### src/rtl/uart_rx_frame_ctrl.sv
// uart_rx_frame_ctrl
// Turns the UART receiver's byte stream into framed packets of the form
// SYNC, LEN, LEN payload bytes, CHK (XOR of LEN and payload). One good
// frame is held for a downstream consumer, which reads it by address and
// releases it with frame_ack. Bad frames are dropped with a one-cycle error
// pulse. Bytes arriving while a frame is held are dropped with an overrun pulse.
module uart_rx_frame_ctrl #(
    parameter int           MAX_LEN     = 16,
    parameter logic [7:0]   SYNC_BYTE   = 8'hA5,
    parameter int           TIMEOUT_CYC = 50000,
    parameter int           AW          = $clog2(MAX_LEN)
) (
    input  logic            clk,
    input  logic            rst,
    input  logic            byte_valid,
    input  logic [7:0]      byte_data,
    output logic            frame_valid,
    output logic [7:0]      frame_len,
    input  logic [AW-1:0]   rd_addr,
    output logic [7:0]      rd_data,
    input  logic            frame_ack,
    output logic            err_len,
    output logic            err_chk,
    output logic            err_tmo,
    output logic            overrun
);

    // Inter-byte idle counter must be able to reach TIMEOUT_CYC-1.
    localparam int            CW        = $clog2(TIMEOUT_CYC) + 1;
    localparam logic [CW-1:0] TMO_LAST  = CW'(TIMEOUT_CYC - 1);
    localparam logic [7:0]    MAX_LEN_B = 8'(MAX_LEN);

    typedef enum logic [2:0] {
        S_HUNT,
        S_LEN,
        S_PAYLOAD,
        S_CHK,
        S_HOLD
    } state_t;

    state_t          state;
    state_t          state_nxt;

    // Frame-in-progress bookkeeping
    logic [7:0]      len;
    logic [7:0]      chk;
    logic [7:0]      idx;
    logic [CW-1:0]   tmo_cnt;

    // Payload buffer, deliberately not reset
    logic [7:0]      mem [MAX_LEN];

    // Decoded conditions
    logic            in_frame;
    logic            len_bad;
    logic            last_byte;
    logic            chk_ok;
    logic            tmo_hit;

    // Next-cycle values of the registered pulses
    logic            err_len_nxt;
    logic            err_chk_nxt;
    logic            err_tmo_nxt;
    logic            overrun_nxt;

    assign in_frame  = (state == S_LEN) || (state == S_PAYLOAD) || (state == S_CHK);
    assign len_bad   = (byte_data == 8'd0) || (byte_data > MAX_LEN_B);
    assign last_byte = (idx == (len - 8'd1));
    assign chk_ok    = (byte_data == chk);
    // A byte arriving on the final allowed idle cycle still counts as on time.
    assign tmo_hit   = in_frame && !byte_valid && (tmo_cnt == TMO_LAST);

    // The held frame is the HOLD state itself; it is visible the cycle after
    // the checksum byte and drops the cycle after frame_ack.
    assign frame_valid = (state == S_HOLD);

    // Random-access read of the held payload; out-of-range or idle reads
    // return whatever the RAM last held.
    assign rd_data = mem[rd_addr];

    // State register
    always_ff @(posedge clk) begin
        if (rst) begin
            state <= S_HUNT;
        end else begin
            state <= state_nxt;
        end
    end

    // Next-state decode and error/overrun pulse requests
    always_comb begin
        state_nxt   = state;
        err_len_nxt = 1'b0;
        err_chk_nxt = 1'b0;
        err_tmo_nxt = 1'b0;
        overrun_nxt = 1'b0;

        case (state)
            S_HUNT: begin
                if (byte_valid && (byte_data == SYNC_BYTE)) begin
                    state_nxt = S_LEN;
                end
            end
            S_LEN: begin
                if (byte_valid) begin
                    if (len_bad) begin
                        err_len_nxt = 1'b1;
                        state_nxt   = S_HUNT;
                    end else begin
                        state_nxt   = S_PAYLOAD;
                    end
                end
            end
            S_PAYLOAD: begin
                // SYNC_BYTE is ordinary data here; only the length ends payload.
                if (byte_valid && last_byte) begin
                    state_nxt = S_CHK;
                end
            end
            S_CHK: begin
                if (byte_valid) begin
                    if (chk_ok) begin
                        state_nxt   = S_HOLD;
                    end else begin
                        err_chk_nxt = 1'b1;
                        state_nxt   = S_HUNT;
                    end
                end
            end
            S_HOLD: begin
                // No room for a second frame: anything arriving is lost.
                if (byte_valid) begin
                    overrun_nxt = 1'b1;
                end
                if (frame_ack) begin
                    state_nxt = S_HUNT;
                end
            end
            default: begin
                state_nxt = S_HUNT;
            end
        endcase

        // Timeout only fires on byte-free cycles, so it never coincides with
        // a length or checksum error.
        if (tmo_hit) begin
            err_tmo_nxt = 1'b1;
            state_nxt   = S_HUNT;
        end
    end

    // Registered one-cycle error and overrun pulses
    always_ff @(posedge clk) begin
        if (rst) begin
            err_len <= 1'b0;
            err_chk <= 1'b0;
            err_tmo <= 1'b0;
            overrun <= 1'b0;
        end else begin
            err_len <= err_len_nxt;
            err_chk <= err_chk_nxt;
            err_tmo <= err_tmo_nxt;
            overrun <= overrun_nxt;
        end
    end

    // Length, running checksum, payload index and published frame length
    always_ff @(posedge clk) begin
        if (rst) begin
            len       <= 8'd0;
            chk       <= 8'd0;
            idx       <= 8'd0;
            frame_len <= 8'd0;
        end else if (byte_valid) begin
            case (state)
                S_LEN: begin
                    if (!len_bad) begin
                        len <= byte_data;
                        chk <= byte_data;
                        idx <= 8'd0;
                    end
                end
                S_PAYLOAD: begin
                    chk <= chk ^ byte_data;
                    idx <= idx + 8'd1;
                end
                S_CHK: begin
                    // frame_len keeps the last good length until the next one.
                    if (chk_ok) begin
                        frame_len <= len;
                    end
                end
                default: begin
                end
            endcase
        end
    end

    // Inter-byte idle counter: runs only inside a frame, restarts on every byte
    always_ff @(posedge clk) begin
        if (rst || byte_valid || !in_frame || tmo_hit) begin
            tmo_cnt <= '0;
        end else begin
            tmo_cnt <= tmo_cnt + CW'(1);
        end
    end

    // Payload write port; the buffer is only written while collecting payload,
    // so a held frame is never disturbed.
    always_ff @(posedge clk) begin
        if (!rst && byte_valid && (state == S_PAYLOAD)) begin
            mem[idx[AW-1:0]] <= byte_data;
        end
    end

endmodule

### config.mk
export PLATFORM = asap7
export DESIGN_NAME = uart_rx_frame_ctrl
export DESIGN_NICKNAME = d
export VERILOG_FILES = /design/src/rtl/uart_rx_frame_ctrl.sv
export SDC_FILE = /design/constraint.sdc
export NUM_CORES = 1
export LEC_CHECK = 0
export ABC_AREA = 1
export BUFFER_PORTS_ARGS = -buffer_cell BUFx2_ASAP7_75t_R
export CORE_UTILIZATION = 35
export CORNER = TC
export CTS_CLUSTER_SIZE = 14
export DETAILED_ROUTE_END_ITERATION = 8
export GPL_TIMING_DRIVEN = 0
export SETUP_SLACK_MARGIN = 50.0
export SKIP_CTS_REPAIR_TIMING = 1
export SYNTH_ARGS = -nofsm -noshare
export SYNTH_HDL_FRONTEND = slang
export SYNTH_SLANG_ARGS = --single-unit
### constraint.sdc
# times in ps, capacitances in fF
create_clock -name clk -period 700 [get_ports clk]
set_input_delay 70 -clock clk [delete_from_list [all_inputs] [get_ports clk]]
set_output_delay 70 -clock clk [all_outputs]
set_load 0.5 [all_outputs]
==> impl_metrics.ini, run 1 <==
[run_status]
status = completed

[setup_path]
slowest_stage = BUFx2
worstPathCellList = BUFx2, INVx1, BUFx2, BUFx2, AOI21x1, OR3x1, AO32x1, BUFx2
cp_slowest_stage_delay_ps = 52
critPathKind = in -> out
required_ps = 630
cpMostUsedCell = BUFx2
crit_path_end_kind = primary output
worstPathMaxFanout = 10
startpoint_type = input pin
arrival_ps = 347

[routing]
firstDrtPassIters = 4
drt_iter0_markers = 153
vias_per_cell = 7.180
drc = 0
vias = 9075
wl_per_cell_um = 2.382
ant_nets = 0
routed_wl_um = 3011

[logic_synthesis]
synthesis.area_um2 = 134.6
syn-mean-instance-area_um2 = 0.1276
synth-seq-cells = 184
yosys.area_share.adder = 0
synth_comb_area_leader = simple AND/OR/NAND/NOR gates
synth_xor_area_frac = 0.02047
synth_cell_types = 38
synth_compound_area_frac = 0.2495
synth-simple-area-share = 0.2564
synth_nets = 1071
yosysWarnings = 1
synth_cells = 1055
synth_seq_area_share = 0.3985

[clocking]
worstSkewPairLatency_ps = 88
cts.sinks = 184
cts_buffers = 17
h-tree-depth = 4
cts_root_buf = BUFx4
clk_pin_slew_ps = 22
cts.path.max_buffers = 2
cts_tree = built

[cells_and_area]
drive_above_1_share = 0.2402
regArea_um2 = 53.65
final_common_cell = AO21x1
finish.instance_area_um2 = 148.6
n_fill_cell = 1775
multi_input_area_um2 = 70.87
area_delta_synth_final_pct = 10.37
nNetsFinal = 1123
mostFrequentLayoutCells = AO21x1, DFFHQNx1, NOR2x1
n_antenna_cell = 0

[grt]
globalRouteTotalUtil = 0.07967
grt_max_degree = 19
grt_pass1_vias = 8152
overflow = 0
grt_pass1_wl_um = 4557

[run]
max-cap-violations = 0

[sta]
worst_pin_slew_ps = 121.2
worst_slack_ps = 282.6
final-setup-viol-count = 0
max_freq_mhz = 2396
finalCritPeriodShare = 0.5962
min_period_ps = 417.4
drv_slew = 0
rsz0062_at_grt = false
fin_skew_ps = 6.706
hold_viol_final = 0
setup_tns_ps = 0
relSlewSlack = 0.6211

[floorplanning]
io_pins = 37
fp.dieW_um = 21.61
initial_core_util = 0.3543
die_h_um = 21.61
die-area_um2 = 467.1
core_area_um2 = 380.0
row_count = 72

[place]
place_area_um2 = 141.3
place_hpwl_um = 2150
pre_cts_ws_ps = 286.6
placement.io_buffers = 33
gp_congestion = 0.5906

[power]
irDropWorstVdd_v = 0.002008
leakagePower_nw = 136.0
p_per_area_nw_per_um2 = 5189

[hold_path]
hold_path_class = in -> reg
==> worst max-delay path, delay by kind of cell <==
kind / cells / cell delay (ps)
and+or+nand+nor: 1 / 34
AOI/OAI and AO/OA: 2 / 55
buffers and inverters: 5 / 178
==> cells by family after synthesis <==
family / Yosys count
and+or+nand+nor: 365
AOI/OAI and AO/OA: 340
buffers and inverters: 149
DFF: 184
xor gates and xnor gates: 17
==> final cells by class <==
type,count,share of cell area
clock buffers,20,0.02992
well taps,144,0.02825
repair buffers,33,0.01619
flip-flops and latches,184,0.3610
plain buffers,77,0.04562
multi-input cells,722,0.4769
inverters,72,0.02247
clock inverters,12,0.01962
==> synthesized netlist by cell type (all sizes together) <==
master  count  area share
AO21      188        0.12
BUF        77       0.050
DFFHQN    184        0.40
OR2         1     0.00065
NAND2      81       0.055
OAI21      11      0.0095
AOI211      4      0.0052
AND5        1     0.00087
XOR2       10       0.012
OR4         2      0.0015
AOI21      73       0.063
NAND3       7      0.0083
AND2       34       0.025
XNOR2       7      0.0084
NOR3        7       0.010
OA21       56       0.042
OR3        28       0.018
INV        72       0.025
AND4        4      0.0030
AND3       46       0.032
AO32        8      0.0069
NOR2      154        0.10
==> layer usage <==
metal	vias up	global-route usage	wire [µm]
M1	3588	-	-
M2	5074	0.1981	1293
M3	382	0.1576	1463
M4	31	0.01939	223
M5	0	0.01175	31
M6	0	0	0
M7	-	0	0
==> final timing paths <==
check                                  start     endpoint  cells past startpoint  slack, ps
worst min-delay path            byte_data[1]    mem[3][1]                      2         10
worst min register to register   tmo_cnt[13]  tmo_cnt[13]                      1         62
worst max-delay path              rd_addr[0]   rd_data[4]                      8        283
worst max register to register      state[0]    mem[6][7]                      8        368
==> registers in the layout (all words and copies together), names as in the netlist <==
signal / count
tmo_cnt: 17
mem: 128
chk: 8
len: 8
overrun: 1
idx: 8
state: 3
err_len: 1
err_chk: 1
err_tmo: 1
frame_len: 8
==> where the power goes <==
group          internal, W  leakage (nW)  switching, W
clock             0.000147          8.58      0.000136
sequential        0.000343          39.5     0.0000154
combinational    0.0000604          87.9     0.0000683
total             0.000551           136      0.000220
==> stage by stage <==
stage,cells,hold slack [ps],utilization,power [W]
after floorplan,1055,59.74,-,0.0004791
after global placement,1232,61.75,0.3717,0.0004990
after detailed placement,1232,62.93,0.3717,0.0004994
after CTS,1264,8.041,0.3911,0.0007746
after global routing,1264,6.413,0.3911,0.0007895
final,1264,9.944,0.3911,0.0007711
No activity file was read; power rests on OpenSTA's default activity.
==> inputs of run 2 (changes only) <==
- clock period: 700 -> 410 ps (I/O delays scaled with it)
==> run 2 against run 1 <==
Via count about the same. Worst hold slack got worse by 4.0 ps. Sequential power rose by 70%. Clock power rose by 71%. Cell count increased by 0.47%. Global-route usage stayed put. Non-clock buffer count increased by 6. Critical endpoint unchanged. Highest routed layer unchanged.
==> impl_metrics.ini, run 2 (same netlist as run 1, synthesis figures left out) <==
[run_status]
status = completed

[clocking]
cts.path.max_buffers = 2
cts.sinks = 184
h-tree-depth = 4
worstSkewPairLatency_ps = 88
cts_tree = built
cts_buffers = 17
clk_pin_slew_ps = 19
cts_root_buf = BUFx4

[routing]
firstDrtPassIters = 4
routed_wl_um = 3017
vias_per_cell = 7.153
drc = 0
wl_per_cell_um = 2.376
drt_iter0_markers = 133
vias = 9084
ant_nets = 0

[floorplanning]
core_area_um2 = 380.0
initial_core_util = 0.3543
die_h_um = 21.61
row_count = 72
die-area_um2 = 467.1
io_pins = 37
fp.dieW_um = 21.61

[sta]
fin_skew_ps = 6.618
min_period_ps = 348.5
relSlewSlack = 0.6144
finalCritPeriodShare = 0.8501
hold_ws_ps = 5.908
worst_pin_slew_ps = 123.4
rsz0062_at_grt = false
drv_slew = 0
setup_tns_ps = 0
hold_viol_final = 0
worst_slack_ps = 61.48
final-setup-viol-count = 0
max_freq_mhz = 2869

[setup_path]
worstPathCellList = BUFx2, INVx1, BUFx3, BUFx2, AOI21x1, OR3x1, AO32x1, BUFx2
arrival_ps = 308
cp_slowest_stage_delay_ps = 49
crit_start = rd_addr[0]
path_delay_family = buffers and inverters
startpoint_type = input pin
reg2reg_to = mem[6][7]
required_ps = 369
worstPathMaxFanout = 10
cp.depth = 8
cpMostUsedCell = BUFx2
endpoint = rd_data[4]
regToRegSetupSlack_ps = 77
critical_path_buf_inv_count = 5
slowest_stage = BUFx2
crit_path_end_kind = primary output
r2r.worst_path.cells = 8
rr_startpoint = state[0]
critPathKind = in -> out

[cells_and_area]
n_antenna_cell = 0
area_delta_synth_final_pct = 10.71
multi_input_area_um2 = 70.87
drive_above_1_share = 0.2442
mostFrequentLayoutCells = AO21x1, DFFHQNx1, NOR2x1
nNetsFinal = 1129
regArea_um2 = 53.65
final_common_cell = AO21x1
n_fill_cell = 1776
largest_reg_flops = 128

[power]
p_int_w = 0.0009414
seqPwrFrac = 0.465
irDropWorstVdd_v = 0.003424
p_per_area_nw_per_um2 = 8841
swShare = 0.2855
p_comb_frac = 0.168
p_switching_w = 0.0003763
clkPwrFrac = 0.368
leakagePower_nw = 136.5

[grt]
grt_max_degree = 19
overflow = 0
globalRouteTotalUtil = 0.07967
grt_pass1_vias = 8152
grt_pass1_wl_um = 4557

[place]
place_hpwl_um = 2150
placement.io_buffers = 33
gp_congestion = 0.5906
pre_cts_ws_ps = 54.58

[run]
max-cap-violations = 0

[hold_path]
hold_path_class = in -> reg
run 2: cell type report:
cell class / count / area share
tap: 144 / 0.02817
buffer: 77 / 0.04558
sequential: 184 / 0.3599
clock inverter: 12 / 0.01956
inverter: 72 / 0.02240
multi-input combinational: 722 / 0.4754
timing repair buffer: 39 / 0.01907
clock buffer: 20 / 0.02983
run 2: worst min path at each step:
stage               cells after the start           to  slack (ps)          from
CTS                                     2    mem[5][1]         -21  byte_data[1]
global route                            4   tmo_cnt[0]           3           rst
detailed placement                      1  tmo_cnt[13]          63   tmo_cnt[13]
finish                                  5     state[1]           6           rst
global placement                        1  tmo_cnt[13]          62   tmo_cnt[13]
floorplan                               1  tmo_cnt[13]          60   tmo_cnt[13]
run 2: power by group through the flow:
| stage | clock [W] | combinational (W) | sequential (W) |
|---|---|---|---|
| 2_1_floorplan | 0 | 0.000188 | 0.000630 |
| 3_3_place_gp | 0 | 0.000219 | 0.000633 |
| 3_5_place_dp | 0 | 0.000220 | 0.000633 |
| 4_1_cts | 0.000489 | 0.000221 | 0.000613 |
| 5_1_grt | 0.000503 | 0.000232 | 0.000613 |
| 6_report | 0.000485 | 0.000221 | 0.000612 |
run 2: tightest hold or removal path: cells and delay by family:
family	cells	cell delay, ps
AOI/OAI and AO/OA	3	34
buffers and inverters	2	32
run 2: through the flow:
stage | utilization | instances | power [W] | instance area (µm²)
global route | 0.3923 | 1270 | 0.001349 | 149.1
finish | 0.3923 | 1270 | 0.001318 | 149.1
CTS | 0.3911 | 1264 | 0.001322 | 148.6
detailed placement | 0.3717 | 1232 | 0.0008525 | 141.3
global placement | 0.3717 | 1232 | 0.0008518 | 141.3
floorplan | - | 1055 | 0.0008179 | 134.6
run 2: routing by layer:
metal  part of all wire  GRT usage  routed length (µm)
M3                 0.49     0.1576                1465
M5               0.0099    0.01175                  30
M7                    0          0                   0
M2                 0.43     0.1981                1293
M4                0.076    0.01939                 229
M6                    0          0                   0
